`src/rtl/easyaxi_slv_wr_ctrl_pkg.sv`:
```
// Shared AXI widths, burst/response encodings and slave write FSM states.
package easyaxi_slv_wr_ctrl_pkg;

  localparam int unsigned AXI_ID_W    = 4;
  localparam int unsigned AXI_ADDR_W  = 32;
  localparam int unsigned AXI_LEN_W   = 8;
  localparam int unsigned AXI_SIZE_W  = 3;
  localparam int unsigned AXI_BURST_W = 2;
  localparam int unsigned AXI_USER_W  = 4;
  localparam int unsigned AXI_DATA_W  = 32;
  localparam int unsigned AXI_RESP_W  = 2;

  localparam logic [AXI_BURST_W-1:0] AXI_BURST_FIXED = 2'd0;
  localparam logic [AXI_BURST_W-1:0] AXI_BURST_INCR  = 2'd1;
  localparam logic [AXI_BURST_W-1:0] AXI_BURST_WRAP  = 2'd2;

  localparam logic [AXI_RESP_W-1:0] AXI_RESP_OKAY   = 2'd0;
  localparam logic [AXI_RESP_W-1:0] AXI_RESP_SLVERR = 2'd2;

  typedef enum logic [1:0] {
    ST_IDLE,
    ST_WDATA,
    ST_BWAIT,
    ST_BRESP
  } wr_state_e;

  // WRAP bursts are only legal with 2, 4, 8 or 16 beats.
  function automatic logic wrap_len_ok(input logic [AXI_LEN_W-1:0] len);
    return (len == 8'd1) || (len == 8'd3) || (len == 8'd7) || (len == 8'd15);
  endfunction

endpackage

```
`src/rtl/easyaxi_burst_addr_gen.sv`:
```
// Combinational AXI next-beat address for FIXED/INCR/WRAP bursts.
module easyaxi_burst_addr_gen
  import easyaxi_slv_wr_ctrl_pkg::*;
(
  input  logic [AXI_ADDR_W-1:0]  addr,
  input  logic [AXI_SIZE_W-1:0]  size,
  input  logic [AXI_LEN_W-1:0]   len,
  input  logic [AXI_BURST_W-1:0] burst,
  output logic [AXI_ADDR_W-1:0]  next_addr
);

  logic [AXI_ADDR_W-1:0] step;
  logic [AXI_ADDR_W-1:0] incr_addr;
  logic [AXI_ADDR_W-1:0] wrap_mask;

  always_comb begin
    step      = AXI_ADDR_W'(1) << size;
    incr_addr = addr + step;
    wrap_mask = ((AXI_ADDR_W'(len) + AXI_ADDR_W'(1)) << size) - AXI_ADDR_W'(1);
    case (burst)
      AXI_BURST_INCR: next_addr = incr_addr;
      AXI_BURST_WRAP: next_addr = (addr & ~wrap_mask) | (incr_addr & wrap_mask);
      default:        next_addr = addr;
    endcase
  end

endmodule

```
`src/rtl/easyaxi_slv_wr_ctrl.sv`:
```
// AXI slave write controller: one burst at a time into a byte-strobed local memory.
// Optional macro EASYAXI_SLV_WR_STALL_EN inserts LFSR-driven wready stalls.
module easyaxi_slv_wr_ctrl
  import easyaxi_slv_wr_ctrl_pkg::*;
#(
  parameter int unsigned MEM_DEPTH = 16,
  parameter int unsigned BRESP_DLY = 0
) (
  input  logic                         clk,
  input  logic                         rst_n,
  input  logic                         axi_slv_awvalid,
  output logic                         axi_slv_awready,
  input  logic [AXI_ID_W-1:0]          axi_slv_awid,
  input  logic [AXI_ADDR_W-1:0]        axi_slv_awaddr,
  input  logic [AXI_LEN_W-1:0]         axi_slv_awlen,
  input  logic [AXI_SIZE_W-1:0]        axi_slv_awsize,
  input  logic [AXI_BURST_W-1:0]       axi_slv_awburst,
  input  logic [AXI_USER_W-1:0]        axi_slv_awuser,
  input  logic                         axi_slv_wvalid,
  output logic                         axi_slv_wready,
  input  logic [AXI_DATA_W-1:0]        axi_slv_wdata,
  input  logic [AXI_DATA_W/8-1:0]      axi_slv_wstrb,
  input  logic                         axi_slv_wlast,
  input  logic [AXI_USER_W-1:0]        axi_slv_wuser,
  output logic                         axi_slv_bvalid,
  input  logic                         axi_slv_bready,
  output logic [AXI_ID_W-1:0]          axi_slv_bid,
  output logic [AXI_RESP_W-1:0]        axi_slv_bresp,
  output logic [AXI_USER_W-1:0]        axi_slv_buser,
  input  logic [$clog2(MEM_DEPTH)-1:0] dbg_rd_idx,
  output logic [AXI_DATA_W-1:0]        dbg_rd_data
);

  localparam int unsigned STRB_W   = AXI_DATA_W / 8;
  localparam int unsigned ADDR_LSB = $clog2(STRB_W);
  localparam int unsigned IDX_W    = $clog2(MEM_DEPTH);

  wr_state_e               state;
  logic [AXI_ID_W-1:0]     id_q;
  logic [AXI_ADDR_W-1:0]   addr_q;
  logic [AXI_LEN_W-1:0]    len_q;
  logic [AXI_SIZE_W-1:0]   size_q;
  logic [AXI_BURST_W-1:0]  burst_q;
  logic [AXI_USER_W-1:0]   user_q;
  logic [AXI_LEN_W-1:0]    beat_cnt;
  logic                    err_q;
  logic                    nowr_q;
  logic [3:0]              dly_cnt;
  logic [AXI_DATA_W-1:0]   mem [MEM_DEPTH];

  logic [AXI_ADDR_W-1:0]   next_addr;
  logic [IDX_W-1:0]        wr_idx;
  logic                    aw_hs, w_hs, b_hs;
  logic                    last_cnt, end_beat, err_beat;
  logic                    size_bad, burst_bad, wrap_bad;
  logic                    stall_nxt;
  logic                    unused_wuser;

  assign unused_wuser = ^axi_slv_wuser;

  assign aw_hs    = axi_slv_awvalid & axi_slv_awready;
  assign w_hs     = axi_slv_wvalid & axi_slv_wready;
  assign b_hs     = axi_slv_bvalid & axi_slv_bready;
  assign last_cnt = (beat_cnt == len_q);
  assign end_beat = axi_slv_wlast | last_cnt;
  assign err_beat = err_q | (axi_slv_wlast != last_cnt);

  assign size_bad  = axi_slv_awsize > AXI_SIZE_W'(ADDR_LSB);
  assign burst_bad = (axi_slv_awburst == 2'd3);
  assign wrap_bad  = (axi_slv_awburst == AXI_BURST_WRAP) && !wrap_len_ok(axi_slv_awlen);

  assign wr_idx      = addr_q[ADDR_LSB +: IDX_W];
  assign dbg_rd_data = mem[dbg_rd_idx];

  easyaxi_burst_addr_gen u_addr_gen (
    .addr      (addr_q),
    .size      (size_q),
    .len       (len_q),
    .burst     (burst_q),
    .next_addr (next_addr)
  );

`ifdef EASYAXI_SLV_WR_STALL_EN
  logic [7:0] lfsr;
  logic [7:0] lfsr_nxt;

  assign lfsr_nxt  = {lfsr[6:0], lfsr[7] ^ lfsr[5] ^ lfsr[4] ^ lfsr[3]};
  // wready is registered, so it is driven from the LFSR value of the coming cycle.
  assign stall_nxt = lfsr_nxt[0];

  always_ff @(posedge clk or negedge rst_n) begin
    if (!rst_n) lfsr <= 8'hA5;
    else        lfsr <= lfsr_nxt;
  end
`else
  assign stall_nxt = 1'b0;
`endif

  always_ff @(posedge clk or negedge rst_n) begin
    if (!rst_n) begin
      state           <= ST_IDLE;
      axi_slv_awready <= 1'b0;
      axi_slv_wready  <= 1'b0;
      axi_slv_bvalid  <= 1'b0;
      axi_slv_bid     <= '0;
      axi_slv_bresp   <= '0;
      axi_slv_buser   <= '0;
      id_q            <= '0;
      addr_q          <= '0;
      len_q           <= '0;
      size_q          <= '0;
      burst_q         <= '0;
      user_q          <= '0;
      beat_cnt        <= '0;
      err_q           <= 1'b0;
      nowr_q          <= 1'b0;
      dly_cnt         <= '0;
      for (int unsigned i = 0; i < MEM_DEPTH; i++) mem[i] <= '0;
    end else begin
      case (state)
        ST_IDLE: begin
          if (aw_hs) begin
            id_q            <= axi_slv_awid;
            addr_q          <= axi_slv_awaddr;
            len_q           <= axi_slv_awlen;
            size_q          <= axi_slv_awsize;
            burst_q         <= axi_slv_awburst;
            user_q          <= axi_slv_awuser;
            beat_cnt        <= '0;
            // Header-level errors are known at AW time, so the flag starts pre-set.
            err_q           <= size_bad | burst_bad | wrap_bad;
            nowr_q          <= size_bad | burst_bad;
            axi_slv_awready <= 1'b0;
            axi_slv_wready  <= ~stall_nxt;
            state           <= ST_WDATA;
          end else begin
            axi_slv_awready <= 1'b1;
          end
        end
        ST_WDATA: begin
          axi_slv_wready <= ~stall_nxt;
          if (w_hs) begin
            if (!nowr_q) begin
              for (int unsigned b = 0; b < STRB_W; b++)
                if (axi_slv_wstrb[b]) mem[wr_idx][b*8 +: 8] <= axi_slv_wdata[b*8 +: 8];
            end
            addr_q   <= next_addr;
            beat_cnt <= beat_cnt + 1'b1;
            err_q    <= err_beat;
            if (end_beat) begin
              axi_slv_wready <= 1'b0;
              if (BRESP_DLY > 0) begin
                dly_cnt <= 4'(BRESP_DLY - 1);
                state   <= ST_BWAIT;
              end else begin
                axi_slv_bvalid <= 1'b1;
                axi_slv_bid    <= id_q;
                axi_slv_bresp  <= err_beat ? AXI_RESP_SLVERR : AXI_RESP_OKAY;
                axi_slv_buser  <= user_q;
                state          <= ST_BRESP;
              end
            end
          end
        end
        ST_BWAIT: begin
          if (dly_cnt == 4'd0) begin
            axi_slv_bvalid <= 1'b1;
            axi_slv_bid    <= id_q;
            axi_slv_bresp  <= err_q ? AXI_RESP_SLVERR : AXI_RESP_OKAY;
            axi_slv_buser  <= user_q;
            state          <= ST_BRESP;
          end else begin
            dly_cnt <= dly_cnt - 4'd1;
          end
        end
        ST_BRESP: begin
          if (b_hs) begin
            axi_slv_bvalid  <= 1'b0;
            axi_slv_awready <= 1'b1;
            err_q           <= 1'b0;
            state           <= ST_IDLE;
          end
        end
        default: state <= ST_IDLE;
      endcase
    end
  end

endmodule

```
`config.mk`:
```
export PLATFORM = asap7
export DESIGN_NAME = easyaxi_slv_wr_ctrl
export DESIGN_NICKNAME = d
export VERILOG_FILES = /design/src/rtl/easyaxi_slv_wr_ctrl_pkg.sv /design/src/rtl/easyaxi_burst_addr_gen.sv /design/src/rtl/easyaxi_slv_wr_ctrl.sv
export SDC_FILE = /design/constraint.sdc
export NUM_CORES = 1
export LEC_CHECK = 0
export ABC_AREA = 0
export BUFFER_PORTS_ARGS = -buffer_cell BUFx2_ASAP7_75t_R
export CAP_MARGIN = 20
export CORE_MARGIN = 0.5
export CORE_UTILIZATION = 45
export CORNER = TC
export CTS_BUF_LIST = BUFx4_ASAP7_75t_R BUFx8_ASAP7_75t_R
export DETAILED_ROUTE_END_ITERATION = 12
export PLACE_DENSITY = 0.61
export SLEW_MARGIN = 15
export SYNTH_ARGS = -nofsm -noshare
export SYNTH_HDL_FRONTEND = slang
export SYNTH_HIERARCHICAL = 1
export SYNTH_MINIMUM_KEEP_SIZE = 0
export SYNTH_SLANG_ARGS = --single-unit
```
`constraint.sdc`:
```
# times in ps, capacitances in fF
create_clock -name clk -period 730 [get_ports clk]
set_input_delay 219 -clock clk [delete_from_list [all_inputs] [get_ports clk]]
set_output_delay 219 -clock clk [all_outputs]
set_load 2 [all_outputs]
```
`asap7_excerpts/config.mk`:
```
# Some lines of asap7/config.mk
# The design's config.mk overrides what is set with ?=.
export DONT_USE_CELLS          = *x1p*_ASAP7* *xp*_ASAP7*
export DONT_USE_CELLS          += SDF* ICG*
export MIN_ROUTING_LAYER       ?= M2
export MIN_CLK_ROUTING_LAYER   ?= M4
export MAX_ROUTING_LAYER       ?= M7
```
`asap7_excerpts/tech.lef`:
```
# Some lines of asap7/lef/asap7_tech_1x_201209.lef
LAYER M1
  TYPE ROUTING ;
  DIRECTION VERTICAL ;
  PITCH 0.036 ;
  WIDTH 0.018 ;
END M1
LAYER M2
  TYPE ROUTING ;
  DIRECTION HORIZONTAL ;
  WIDTH 0.018 ;
  PITCH 0.045 0.036 ;
END M2
LAYER M3
  TYPE ROUTING ;
  DIRECTION VERTICAL ;
  PITCH 0.036 ;
  WIDTH 0.018 ;
END M3
LAYER M4
  TYPE ROUTING ;
  DIRECTION HORIZONTAL ;
  PITCH 0.048 ;
  WIDTH 0.024 ;
END M4
LAYER M5
  TYPE ROUTING ;
  DIRECTION VERTICAL ;
  PITCH 0.048 ;
  WIDTH 0.024 ;
END M5
LAYER M6
  TYPE ROUTING ;
  DIRECTION HORIZONTAL ;
  PITCH 0.064 ;
  WIDTH 0.032 ;
END M6
LAYER M7
  TYPE ROUTING ;
  DIRECTION VERTICAL ;
  PITCH 0.064 ;
  WIDTH 0.032 ;
  TYPE ROUTING ;
  DIRECTION VERTICAL ;
END M7
# Some lines of asap7/lef/asap7sc7p5t_28_R_1x_220121a.lef
SITE asap7sc7p5t
  CLASS CORE ;
  SIZE 0.054 BY 0.270 ;
END asap7sc7p5t
```
`asap7_excerpts/setRC.tcl`:
```
# Some lines of asap7/setRC.tcl
# Resistance in kohm and capacitance in fF, per um of wire. Final timing uses extracted values instead.
set_layer_rc -layer M2 -resistance 4.62311E-02 -capacitance 1.84542E-01
set_layer_rc -layer M3 -resistance 3.63251E-02 -capacitance 1.53955E-01
set_layer_rc -layer M4 -resistance 2.03083E-02 -capacitance 1.89434E-01
set_layer_rc -layer M5 -resistance 1.93005E-02 -capacitance 1.71593E-01
set_layer_rc -layer M6 -resistance 1.18619E-02 -capacitance 1.76146E-01
set_layer_rc -layer M7 -resistance 1.25311E-02 -capacitance 1.47030E-01
set_wire_rc -signal -resistance 3.23151E-02 -capacitance 1.73323E-01
set_wire_rc -clock -resistance 5.13971E-02 -capacitance 1.44549E-01
```
`asap7_excerpts/cells.lib`:
```
/* Excerpt of the cell library that the flow read, with its values unchanged. Cells: for some kinds
   of gate, the type with the most instances after synthesis of run 1. It also covers part of the
   worst setup path after synthesis of run 1. Some of that path's arcs have their delay table, with
   only the index points near the path's slews and loads. Of an arc's conditions, only those that
   set its delay on the path are kept. Further tables are examples, with their first few index
   points only. All files have the units and conditions of the first. Everything else is left out.
   */
/* asap7/lib/NLDM/asap7sc7p5t_AO_RVT_TT_nldm_211120.lib.gz */
library (asap7sc7p5t_AO_RVT_TT_nldm_211120) {
  delay_model : table_lookup;
  capacitive_load_unit (1,ff);
  leakage_power_unit : "1pW";
  time_unit : "1ps";
  voltage_unit : "1V";
  nom_temperature : 25;
  nom_voltage : 0.7;
  operating_conditions (PVT_0P7V_25C) {
    process : 1;
    temperature : 25;
    voltage : 0.7;
  }
  lu_table_template (delay_template_7x7_x1) {
    variable_1 : input_net_transition;
    variable_2 : total_output_net_capacitance;
  }
  power_lut_template (power_template_7x7_x1) {
    variable_1 : input_transition_time;
    variable_2 : total_output_net_capacitance;
  }
  cell (AO21x1_ASAP7_75t_R) {
    area : 0.08748;
    leakage_power () {
      value : 121.333;
    }
    pin (Y) {
      direction : output;
      function : "(A1 * A2) + (B)";
      max_capacitance : 46.08;
      timing () {
        related_pin : "B";
        timing_sense : positive_unate;
        timing_type : combinational;
        when : "(!A1 * A2)";
        cell_fall (delay_template_7x7_x1) {
          index_1 ("5, 10");
          index_2 ("0.72, 1.44, 2.88");
          values ( \
            "20.81, 23.8612, 29.1279", \
            "22.0584, 25.1099, 30.3734" \
          );
        }
      }
      internal_power () {
        related_pin : "B";
        when : "(!A1 * !A2)";
        rise_power (power_template_7x7_x1) {
          index_1 ("5, 10, 20");
          index_2 ("0.72, 1.44");
          values ( \
            "0.101072, 0.105126", \
            "0.096912, 0.100737", \
            "0.092836, 0.0960597" \
          );
        }
      }
    }
    pin (A1) {
      direction : input;
      capacitance : 0.556025;
      rise_capacitance : 0.556025;
      fall_capacitance : 0.547479;
    }
    pin (A2) {
      direction : input;
      capacitance : 0.57002;
      rise_capacitance : 0.57002;
      fall_capacitance : 0.56961;
    }
    pin (B) {
      direction : input;
      capacitance : 0.570737;
      rise_capacitance : 0.56451;
      fall_capacitance : 0.570737;
    }
  }
}
/* asap7/lib/NLDM/asap7sc7p5t_INVBUF_RVT_TT_nldm_220122.lib.gz */
library (asap7sc7p5t_INVBUF_RVT_TT_nldm_211120) {
  lu_table_template (delay_template_7x7_x1) {
    variable_1 : input_net_transition;
    variable_2 : total_output_net_capacitance;
  }
  cell (BUFx2_ASAP7_75t_R) {
    area : 0.0729;
    pin (Y) {
      direction : output;
      function : "A";
      max_capacitance : 92.16;
      timing () {
        related_pin : "A";
        timing_sense : positive_unate;
        timing_type : combinational;
        cell_fall (delay_template_7x7_x1) {
          index_1 ("5, 10, 20, 40");
          index_2 ("2.88, 5.76, 11.52");
          values ( \
            "21.5177, 26.7805, 36.4587", \
            "23.2247, 28.4881, 38.1668", \
            "26.8191, 32.0155, 41.7962", \
            "33.4216, 38.7057, 48.4234" \
          );
        }
      }
    }
    pin (A) {
      direction : input;
      capacitance : 0.534279;
      rise_capacitance : 0.534279;
      fall_capacitance : 0.53423;
    }
  }
}
/* asap7/lib/NLDM/asap7sc7p5t_OA_RVT_TT_nldm_211120.lib.gz */
library (asap7sc7p5t_OA_RVT_TT_nldm_211120) {
  lu_table_template (delay_template_7x7_x1) {
    variable_1 : input_net_transition;
    variable_2 : total_output_net_capacitance;
  }
  cell (OA211x2_ASAP7_75t_R) {
    area : 0.11664;
    pin (Y) {
      direction : output;
      function : "(A1 * B * C) + (A2 * B * C)";
      max_capacitance : 92.16;
      timing () {
        related_pin : "A2";
        timing_sense : positive_unate;
        timing_type : combinational;
        cell_fall (delay_template_7x7_x1) {
          index_1 ("20, 40, 80");
          index_2 ("1.44, 2.88");
          values ( \
            "35.7935, 39.7477", \
            "42.454, 46.3592", \
            "53.2941, 57.3994" \
          );
        }
      }
    }
    pin (A1) {
      direction : input;
      capacitance : 0.488092;
      rise_capacitance : 0.483123;
      fall_capacitance : 0.488092;
    }
    pin (A2) {
      direction : input;
      capacitance : 0.516908;
      rise_capacitance : 0.516651;
      fall_capacitance : 0.516908;
    }
    pin (B) {
      direction : input;
      capacitance : 0.393812;
      rise_capacitance : 0.393812;
      fall_capacitance : 0.387549;
    }
    pin (C) {
      direction : input;
      capacitance : 0.404454;
      rise_capacitance : 0.404454;
      fall_capacitance : 0.395856;
    }
  }
}
/* asap7/lib/NLDM/asap7sc7p5t_SEQ_RVT_TT_nldm_220123.lib */
library (asap7sc7p5t_SEQ_RVT_TT_nldm_220123) {
  power_lut_template (passive_power_template_7x1) {
    variable_1 : input_transition_time;
  }
  cell (DFFASRHQNx1_ASAP7_75t_R) {
    area : 0.37908;
    leakage_power () {
      value : 288.555;
    }
    pin (QN) {
      direction : output;
      function : "IQN";
      max_capacitance : 46.08;
    }
    pin (CLK) {
      direction : input;
      capacitance : 0.462899;
      rise_capacitance : 0.462899;
      fall_capacitance : 0.461096;
      internal_power () {
        when : "(!D * !RESETN * !SETN * !QN)";
        rise_power (passive_power_template_7x1) {
          index_1 ("5, 10, 20");
          values ( \
            "0.267014, 0.264108, 0.259228" \
          );
        }
      }
    }
    pin (D) {
      direction : input;
      capacitance : 0.561679;
      rise_capacitance : 0.561679;
      fall_capacitance : 0.558755;
    }
    pin (RESETN) {
      direction : input;
      capacitance : 0.73979;
      rise_capacitance : 0.73979;
      fall_capacitance : 0.737324;
    }
    pin (SETN) {
      direction : input;
      capacitance : 1.07945;
      rise_capacitance : 1.07724;
      fall_capacitance : 1.07945;
    }
    ff (IQN,IQNN) {
      clear : "!SETN";
      clocked_on : "CLK";
      next_state : "!D";
      preset : "!RESETN";
    }
  }
}
/* asap7/lib/NLDM/asap7sc7p5t_SIMPLE_RVT_TT_nldm_211120.lib.gz */
library (asap7sc7p5t_SIMPLE_RVT_TT_nldm_211120) {
  lu_table_template (delay_template_7x7_x1) {
    variable_1 : input_net_transition;
    variable_2 : total_output_net_capacitance;
  }
  cell (AND3x1_ASAP7_75t_R) {
    area : 0.08748;
    pin (Y) {
      direction : output;
      function : "(A * B * C)";
      max_capacitance : 46.08;
      timing () {
        related_pin : "B";
        timing_sense : positive_unate;
        timing_type : combinational;
        cell_fall (delay_template_7x7_x1) {
          index_1 ("10, 20");
          index_2 ("0.72, 1.44");
          values ( \
            "16.3601, 19.0343", \
            "19.7583, 22.4385" \
          );
        }
      }
    }
    pin (A) {
      direction : input;
      capacitance : 0.589755;
      rise_capacitance : 0.589102;
      fall_capacitance : 0.589755;
    }
    pin (B) {
      direction : input;
      capacitance : 0.553015;
      rise_capacitance : 0.553015;
      fall_capacitance : 0.541101;
    }
    pin (C) {
      direction : input;
      capacitance : 0.55229;
      rise_capacitance : 0.55229;
      fall_capacitance : 0.539277;
    }
  }
  cell (NAND2x1_ASAP7_75t_R) {
    area : 0.08748;
    leakage_power () {
      value : 91.2355;
    }
    pin (Y) {
      direction : output;
      function : "(!A) + (!B)";
      max_capacitance : 46.08;
    }
    pin (A) {
      direction : input;
      capacitance : 0.990183;
      rise_capacitance : 0.990183;
      fall_capacitance : 0.953971;
    }
    pin (B) {
      direction : input;
      capacitance : 0.990331;
      rise_capacitance : 0.988843;
      fall_capacitance : 0.990331;
    }
  }
}
```
# Cells and area after synthesis of run 1, for the excerpt's cell types

Cells by type:

| library cell                  | number | area (um^2) |
|---|---|---|
| DFFASRHQNx1                   | 593    | 224.794 |
| AO21x1                        | 530    | 46.364 |
| NAND2x1                       | 382    | 33.417 |
| OA211x2                       | 232    | 27.060 |
| BUFx2                         | 212    | 15.455 |
| AND3x1                        | 144    | 12.597 |
| types not in the excerpt (43) | 1494   | 138.685 |
| total                         | 3587   | 498.374 |

# Slew, load and delay along the worst setup path after synthesis of run 1

No wires, ideal clock.

Path kind: input to output
Input arrival: 219.0 ps

Arc by arc:

| library cell | pins    | transitions  | input transition (ps) | fanout | output load (fF) | cell delay (ps) |
|---|---|---|---|---|---|---|
| BUFx2        | A -> Y  | fall -> fall | 0.0                   | 10     | 5.43             | 24.5 |
| BUFx2        | A -> Y  | fall -> fall | 22.6                  | 10     | 9.41             | 39.1 |
| BUFx2        | A -> Y  | fall -> fall | 35.7                  | 10     | 5.17             | 36.2 |
| OA211x2      | A2 -> Y | fall -> fall | 22.2                  | 1      | 0.55             | 34.1 |
| OR3x1        | B -> Y  | fall -> fall | 12.5                  | 1      | 0.54             | 28.3 |
| AND3x1       | B -> Y  | fall -> fall | 10.9                  | 1      | 0.57             | 16.1 |
| AO21x1       | B -> Y  | fall -> fall | 7.6                   | 1      | 2.00             | 26.6 |

Arrival time: 423.8 ps
Required time: 511.0 ps
Path slack: 87.2 ps

==> flow_metrics.py, run 1 <==
metrics = {
    "outcome": {
        "status": "complete, no violations",
    },
    "clock_tree": {
        "cts.sinks": 567,
        "clk_path_buf_depth": 3,
        "post_cts_resized": 0,
        "clock_latency_ps": 92,
        "clockRootBuffer": "BUFx8",
        "cts-hold-fix-buffers": 0,
        "cts_buffers": 73,
        "postCtsSetupBuffers": 0,
        "cts.htree.levels": 3,
        "clk_pin_slew_worst_paths_ps": 14,
        "cts_tree": "done",
    },
    "sta": {
        "tightestPinTransition_ps": 205,
        "fin_crit_sh": 0.995,
        "setup-violations-final": 0,
        "hold_viol_final": 0,
        "drv_slew": 0,
        "timing.hold.ws_ps": 57.7,
        "slew_headroom": 0.359,
        "fmax_mhz": 1380,
        "fin_crit_ps": 726,
        "rsz0062_at_grt": "no",
        "skew_ps": 5.72,
        "tns_ps": 0,
    },
    "route": {
        "wl_per_cell_um": 2.38,
        "vias_per_cell": 7.43,
        "drtIter0Drc": 662,
        "num_vias": 30700,
        "drtAntennaViolNets": 0,
        "routed-wl-m3_um": 4710,
        "route.m4.wl_um": 832,
        "m2Wirelength_um": 4030,
        "drt-pass1-iter-count": 4,
        "totalWireLength_um": 9860,
        "drc": 0,
    },
    "critical_path": {
        "crit_type": "input pin to output port",
        "arrival_ps": 507,
        "critPathMaxFanout": 67,
        "reg2reg_slack_ps": 267,
        "end_kind": "output port",
        "critPathRequiredTime_ps": 511,
        "cp-start-kind": "input pin",
    },
    "cells_and_area": {
        "final_util": 0.498,
        "drive_gt1_frac": 0.226,
        "fin_nets": 3897,
        "antennaDiodeCount": 0,
        "areaGrowthSynthToFinish_pct": 9.45,
    },
    "die": {
        "start_util": 0.455,
        "num_rows": 117,
        "fp.dieW_um": 32.9,
        "top_level_ports": 148,
        "dieArea_um2": 1080,
        "fp.dieH_um": 32.9,
        "core_area_um2": 1000,
    },
    "power_and_ir_drop": {
        "cellLeakagePower_uw": 0.366,
        "power.density_nw_per_um2": 6350,
        "vdd_drop_max_v": 0.00242,
    },
    "logic_synthesis": {
        "ys_warn_count": 33,
        "avgSynthCellArea_um2": 0.140,
        "syn_inst": 3258,
        "syn_area_um2": 457,
    },
    "placed_design": {
        "routabilityCongestion": 0.561,
        "post-dp-hpwl_um": 6160,
        "portBuffers": 116,
    },
    "grt": {
        "grt.total_usage": 0.109,
        "grt_max_degree": 102,
        "grt.overflow.total": 0,
        "grt_pass1_vias": 26800,
        "grt_pass1_wl_um": 14900,
    },
    "job": {
        "cap_violations": 0,
    },
    "worst_hold_path": {
        "worstHoldPathType": "flip-flop to flip-flop",
    },
}
## cell type report
| class | instances | area [um^2] |
|---|---|---|
| clock buffer | 123 | 19.3 |
| clock inverter | 3 | 0.204 |
| fill | 5305 | 505 |
| inverter | 289 | 12.8 |
| multi-input combinational | 2123 | 204 |
| sequential | 567 | 215 |
| tap | 293 | 8.54 |
| tie | 568 | 24.8 |
| timing repair buffer | 171 | 15.5 |
## placed cells by master, fill, tap and decap left out, types with 31 or more instances in the layout
cell         instances
AND2x2              40
AND2x4              33
AND3x1              84
AO21x1             513
BUFx2              113
BUFx4               31
BUFx8               95
DFFASRHQNx1        567
INVx1              285
NAND2x1            369
NOR2x1             374
OA211x2            229
OA21x2             185
OAI21x1             36
OR2x2               41
OR3x1               98
TIEHIx1            567
## routing by layer
layer	vias to the layer above	track usage	share of wire
M1	11300	-	-
M2	17700	0.280	0.41
M3	1540	0.213	0.48
M4	217	0.0204	0.084
M5	0	0.0229	0.029
M6	0	0	0
M7	-	0	0
## report_power, final
part / switching (uW) / total [uW] / internal (uW)
sequential: 178 / 1360 / 1190
combinational: 461 / 976 / 515
clock: 334 / 835 / 501
total: 973 / 3180 / 2200
## critical path: stages
cell,delay [ps]
BUFx8,30
BUFx24,37
OA211x2,63
OA21x2,27
AO21x1,25
AO21x1,29
BUFx2,27
## metrics by stage
| step | worst slack, ps | instances | instance area, um^2 | total power [uW] |
|---|---|---|---|---|
| floorplan | 87.2 | 3824 | 482 | 2240 |
| global placement | 25.3 | 4009 | 480 | 2350 |
| detailed placement | 25.8 | 4009 | 480 | 2350 |
| CTS | 25.7 | 4135 | 500 | 3180 |
| global route | 11.8 | 4137 | 500 | 3280 |
| finish | 3.85 | 4137 | 500 | 3180 |
## path summary, 6_finish.rpt
path	end	cells after the start	start
hold / removal	axi_slv_bid[0]$_DFFE_PN0P_	1	id_q[0]$_DFFE_PN0P_
max in group asynchronous	mem[381]$_DFFE_PN0P_	2	rst_n
hold reg to reg	axi_slv_bid[0]$_DFFE_PN0P_	1	id_q[0]$_DFFE_PN0P_
setup reg to reg	mem[409]$_DFFE_PN0P_	6	state[0]$_DFFE_PN0P_
min in group asynchronous	axi_slv_buser[2]$_DFFE_PN0P_	1	rst_n
setup / recovery	dbg_rd_data[7]	7	dbg_rd_idx[0]
## state kept, by name, summed over array words and instances, names as in the netlist
signal           count
mem                512
beat_cnt             8
len_q                8
addr_q               6
axi_slv_bid          4
axi_slv_buser        4
dly_cnt              4
id_q                 4
user_q               4
size_q               3
burst_q              2
state                2
axi_slv_awready      1
axi_slv_bresp        1
axi_slv_bvalid       1
axi_slv_wready       1
err_q                1
nowr_q               1
No activity file was read; power rests on OpenSTA's default activity.
==> run 2, diff against run 1 <==
--- a/config.mk
+++ b/config.mk
@@ -7,13 +7,12 @@
 export LEC_CHECK = 0
 export ABC_AREA = 0
 export BUFFER_PORTS_ARGS = -buffer_cell BUFx2_ASAP7_75t_R
-export CAP_MARGIN = 20
 export CORE_MARGIN = 0.5
 export CORE_UTILIZATION = 45
 export CORNER = TC
 export CTS_BUF_LIST = BUFx4_ASAP7_75t_R BUFx8_ASAP7_75t_R
 export DETAILED_ROUTE_END_ITERATION = 12
-export PLACE_DENSITY = 0.61
+export PLACE_DENSITY = 0.64
 export SLEW_MARGIN = 15
 export SYNTH_ARGS = -nofsm -noshare
 export SYNTH_HDL_FRONTEND = slang
==> constraint.sdc (replaced) <==
# times in ps, capacitances in fF
create_clock -name clk -period 590 [get_ports clk]
set_input_delay 177 -clock clk [delete_from_list [all_inputs] [get_ports clk]]
set_output_delay 177 -clock clk [all_outputs]
set_load 2 [all_outputs]
==> flow_metrics.py, run 2 (synthesized netlist as in run 1, its figures left out) <==
metrics = {
    "outcome": {
        "status": "finished, violations left",
        "violations": "setup timing",
    },
    "critical_path": {
        "reg2reg_slack_ps": 130,
        "cpMaxStageDelayCell": "OA211x2",
        "arrival_ps": 434,
        "cp.depth": 7,
        "max_stage_delay_ps": 70,
        "critPathMaxFanout": 48,
        "critPathRequiredTime_ps": 413,
        "cp_top_family": "compound AO/OA/AOI/OAI gates",
        "r2r-start": "size_q[0]$_DFFE_PN0P_",
        "timing.rr.end": "addr_q[2]$_DFFE_PN0P_",
        "end_kind": "output port",
        "r2r_cells": 10,
        "crit_type": "input pin to output port",
        "crit_start": "dbg_rd_idx[1]",
        "crit_top_cell": "AO21x1",
        "critPathBufInv": 3,
        "cp-start-kind": "input pin",
        "crit_end": "dbg_rd_data[31]",
        "cp_cell_sequence": "BUFx6f, BUFx10, OA211x2, OA21x2, AO21x1, AO21x1, BUFx2",
    },
    "grt": {
        "grt_pass1_vias": 27000,
        "grt.total_usage": 0.107,
        "grt.overflow.total": 0,
        "grt_max_degree": 81,
        "grt_pass1_wl_um": 14900,
    },
    "power_and_ir_drop": {
        "vdd_drop_max_v": 0.00229,
        "cellLeakagePower_uw": 0.377,
        "power.density_nw_per_um2": 7740,
        "totalPowerFinal_uw": 3920,
    },
    "cells_and_area": {
        "areaGrowthSynthToFinish_pct": 10.9,
        "antennaDiodeCount": 0,
        "largest_reg_flops": 512,
        "layout_common_cells": "DFFASRHQNx1 (567), TIEHIx1 (567), AO21x1 (513), NOR2x1 (374), NAND2x1 (368)",
        "fin_nets": 3927,
        "reg_top3": "mem x512, beat_cnt x8, len_q x8",
        "drive_gt1_frac": 0.233,
        "final_area_um2": 507,
        "regMostFlops": "mem",
        "final_util": 0.504,
    },
    "sta": {
        "timing.hold.ws_ps": 57.0,
        "setup-violations-final": 16,
        "setup_slack_ps": -20.8,
        "fin_crit_ps": 611,
        "fmax_mhz": 1640,
        "tightestPinTransition_ps": 228,
        "fin_crit_sh": 1.04,
        "drv_slew": 0,
        "skew_ps": 6.58,
        "slew_headroom": 0.288,
        "hold_viol_final": 0,
        "tns_ps": -156,
    },
    "clock_tree": {
        "clk_pin_slew_worst_paths_ps": 15,
        "clock_latency_ps": 92,
        "cts_tree": "done",
        "cts_buffers": 72,
        "clk_path_buf_depth": 3,
        "cts-hold-fix-buffers": 0,
        "clockRootBuffer": "BUFx8",
        "cts.sinks": 567,
        "cts.htree.levels": 3,
    },
    "route": {
        "m2Wirelength_um": 3900,
        "drtAntennaViolNets": 0,
        "totalWireLength_um": 9950,
        "drc": 0,
        "routed-wl-m3_um": 4820,
        "drt-pass1-iter-count": 4,
        "drtIter0Drc": 763,
        "wl_per_cell_um": 2.39,
        "num_vias": 31000,
        "vias_per_cell": 7.45,
        "route.m4.wl_um": 980,
    },
    "placed_design": {
        "post-dp-hpwl_um": 6100,
        "portBuffers": 116,
        "dpl_cell_area_um2": 482,
        "routabilityCongestion": 0.564,
    },
    "die": {
        "fp.dieW_um": 32.9,
        "start_util": 0.455,
        "num_rows": 117,
        "top_level_ports": 148,
        "core_area_um2": 1000,
        "dieArea_um2": 1080,
        "fp.dieH_um": 32.9,
    },
    "job": {
        "cap_violations": 0,
    },
    "worst_hold_path": {
        "worstHoldPathType": "flip-flop to flip-flop",
    },
}
## run 2: where the power goes
group | total [uW] | internal, uW | switching, uW
Sequential | 1680 | 1470 | 216
Clock | 1010 | 593 | 418
Combinational | 1230 | 652 | 576
## run 2: repair_timing
item	in CTS	in global routing
setup buffers	0	4
pin swaps	0	9
gates cloned	0	13
gates resized for setup	4	48
setup endpoints to repair	18	32
## run 2: worst min path at each step
stage,from,end,slack [ps],depth (start not counted)
2_1_floorplan,dly_cnt[3]$_DFFE_PN0P_,dly_cnt[3]$_DFFE_PN0P_,57,1
3_3_place_gp,dly_cnt[3]$_DFFE_PN0P_,dly_cnt[3]$_DFFE_PN0P_,59,1
3_5_place_dp,dly_cnt[3]$_DFFE_PN0P_,dly_cnt[3]$_DFFE_PN0P_,58,1
4_1_cts,user_q[1]$_DFFE_PN0P_,axi_slv_buser[1]$_DFFE_PN0P_,58,1
5_1_grt,user_q[2]$_DFFE_PN0P_,axi_slv_buser[2]$_DFFE_PN0P_,60,1
6_report,user_q[1]$_DFFE_PN0P_,axi_slv_buser[1]$_DFFE_PN0P_,57,1
## run 2: layer usage
metal,vias to the layer above,share of wire,global-route usage
M3,1707,0.48,0.214
M7,-,0,0
M1,11400,-,-
M4,193,0.098,0.0257
M5,6,0.025,0.0207
M2,17800,0.39,0.268
M6,0,0.0015,0.00105
## run 2: area by class of cell
type,instances,area [um^2]
tie,568,24.8
clock buffer,113,18.2
inverter,289,12.8
multi-input combinational,2123,204
clock inverter,13,0.831
timing repair buffer,202,22.6
sequential,567,215
tap,293,8.54
fill,5296,498
## run 2: metrics by stage
step	std cells	setup WS, ps
3_3_place_gp	4025	-8.76
2_1_floorplan	3824	31.2
4_1_cts	4151	-4.18
6_report	4168	-20.8
3_5_place_dp	4025	-9.72
5_1_grt	4168	-14.5
==> run 3, diff against run 2 <==
--- a/config.mk
+++ b/config.mk
@@ -12,7 +12,9 @@
 export CORNER = TC
 export CTS_BUF_LIST = BUFx4_ASAP7_75t_R BUFx8_ASAP7_75t_R
 export DETAILED_ROUTE_END_ITERATION = 12
+export MAX_ROUTING_LAYER = M5
 export PLACE_DENSITY = 0.64
+export SETUP_SLACK_MARGIN = 10.0
 export SLEW_MARGIN = 15
 export SYNTH_ARGS = -nofsm -noshare
 export SYNTH_HDL_FRONTEND = slang
==> flow_metrics.py, run 3 (synthesized netlist as in run 1, its figures left out) <==
metrics = {
    "sta": {
        "timing.hold.ws_ps": 59.0,
        "setup_slack_ps": 13.8,
        "fin_crit_sh": 0.977,
        "tightestPinTransition_ps": 237,
        "setup-violations-final": 0,
        "skew_ps": 7.91,
        "hold_viol_final": 0,
        "fin_crit_ps": 576,
        "fmax_mhz": 1740,
        "drv_slew": 0,
        "rsz0062_at_grt": "yes",
        "slew_headroom": 0.259,
        "tns_ps": 0,
    },
    "critical_path": {
        "end_kind": "output port",
        "crit_type": "input pin to output port",
        "r2r-start": "size_q[0]$_DFFE_PN0P_",
        "crit_start": "dbg_rd_idx[0]",
        "timing.rr.end": "addr_q[2]$_DFFE_PN0P_",
        "reg2reg_slack_ps": 127,
        "critPathMaxFanout": 30,
        "cp-start-kind": "input pin",
        "r2r_cells": 10,
        "critPathRequiredTime_ps": 413,
        "arrival_ps": 399,
    },
    "placed_design": {
        "portBuffers": 116,
        "place_ws_ps": -9.81,
        "routabilityCongestion": 0.625,
        "post-dp-hpwl_um": 6120,
    },
    "outcome": {
        "status": "complete, no violations",
    },
    "die": {
        "dieArea_um2": 1080,
        "fp.dieH_um": 32.9,
        "core_area_um2": 1000,
        "fp.dieW_um": 32.9,
        "start_util": 0.455,
        "top_level_ports": 148,
        "num_rows": 117,
    },
    "cells_and_area": {
        "regMostFlops": "mem",
        "layout_common_cells": "DFFASRHQNx1 (567), TIEHIx1 (567), AO21x1 (512), NOR2x1 (374), NAND2x1 (365)",
        "antennaDiodeCount": 0,
        "areaGrowthSynthToFinish_pct": 13.3,
        "reg_top3": "mem x512, beat_cnt x8, len_q x8",
        "drive_gt1_frac": 0.243,
        "largest_reg_flops": 512,
        "fin_nets": 3977,
    },
    "power_and_ir_drop": {
        "vdd_drop_max_v": 0.00263,
        "seqPwrFrac": 0.427,
        "switching_share": 0.308,
        "power_switching_uw": 1220,
        "power.internal_uw": 2720,
        "cellLeakagePower_uw": 0.393,
        "power.share.clock": 0.254,
        "power.density_nw_per_um2": 7610,
        "pwr-share-comb": 0.319,
    },
    "route": {
        "totalWireLength_um": 10400,
        "drt-pass1-iter-count": 4,
        "drc": 0,
        "wl_per_cell_um": 2.46,
        "drtIter0Drc": 610,
        "num_vias": 31600,
        "vias_per_cell": 7.50,
        "drtAntennaViolNets": 0,
    },
    "job": {
        "cap_violations": 0,
    },
    "grt": {
        "grt_pass1_wl_um": 15200,
        "grt.overflow.total": 0,
        "grt_max_degree": 113,
        "grt.total_usage": 0.144,
        "grt_pass1_vias": 27100,
    },
    "clock_tree": {
        "clk_pin_slew_worst_paths_ps": 15,
        "cts_buffers": 74,
        "cts.htree.levels": 3,
        "clock_latency_ps": 94,
        "clockRootBuffer": "BUFx8",
        "cts_tree": "done",
        "clk_path_buf_depth": 3,
        "cts.sinks": 567,
    },
    "worst_hold_path": {
        "worstHoldPathType": "flip-flop to flip-flop",
        "hold_depth": 1,
        "whs_endpoint": "axi_slv_bid[1]$_DFFE_PN0P_",
        "min-delay-start": "id_q[1]$_DFFE_PN0P_",
    },
}
[run 3: cell count changes in the layout (fill, tap and decap cells not counted), sizes merged]
cell,change
INV,+1
BUF,+44
[run 3: power by group through the flow]
stage | sequential, uW | clock (uW) | combinational (uW)
2_1_floorplan | 1670 | 0 | 1100
3_5_place_dp | 1700 | 0 | 1210
4_1_cts | 1680 | 1010 | 1230
5_1_grt | 1700 | 1060 | 1320
3_3_place_gp | 1700 | 0 | 1200
6_report | 1680 | 1000 | 1260
[run 3: cell type report]
type	instances	area, um^2
fillers	5262	487
inverters	289	13.0
repair buffers	248	33.2
multi-input cells	2123	204
well taps	293	8.54
clock inverters	12	0.773
tie cells	568	24.8
flip-flops and latches	567	215
clock buffers	111	18.0
repair inverters	2	0.262
[run 3: worst max path at each step]
stage | end | cells after the start
floorplan | dbg_rd_data[16] | 7
global placement | dbg_rd_data[18] | 9
detailed placement | dbg_rd_data[18] | 9
CTS | dbg_rd_data[21] | 7
global route | dbg_rd_data[31] | 8
finish | dbg_rd_data[31] | 8
[run 3: worst max-delay path, cell delays in order]
cell     delay [ps]
BUFx16f          19
BUFx12f          27
NAND2x1          12
OA211x2          37
OR3x1            35
AND3x1           24
AO21x1           26
BUFx3            22
[run 3: stage by stage]
step	cells	area [um^2]	total power [uW]	utilization
after floorplan	3824	482	2780	-
after global placement	4034	484	2910	0.482
after detailed placement	4034	484	2920	0.482
after CTS	4172	509	3920	0.506
after global routing	4213	518	4070	0.515
final	4213	518	3940	0.515
[run 3: per-layer routing]
| layer | vias up | global-route usage | part of all wire | wire length [um] |
|---|---|---|---|---|
| M1 | 11500 | - | - | - |
| M2 | 18000 | 0.281 | 0.39 | 4020 |
| M3 | 1905 | 0.219 | 0.48 | 5010 |
| M4 | 201 | 0.0230 | 0.11 | 1090 |
| M5 | 0 | 0.0212 | 0.022 | 226 |
| M6 | 0 | - | 0 | 0 |
| M7 | - | - | 0 | 0 |
[run 3: timing repair]
item / 4_1_cts / 5_1_grt
hold buffers: 0 / 0
gates cloned: 14 / 24
endpoints found under the setup margin: 32 / 32
setup buffers: 1 / 15
gates resized for setup: 53 / 55
pin swaps: 4 / 20
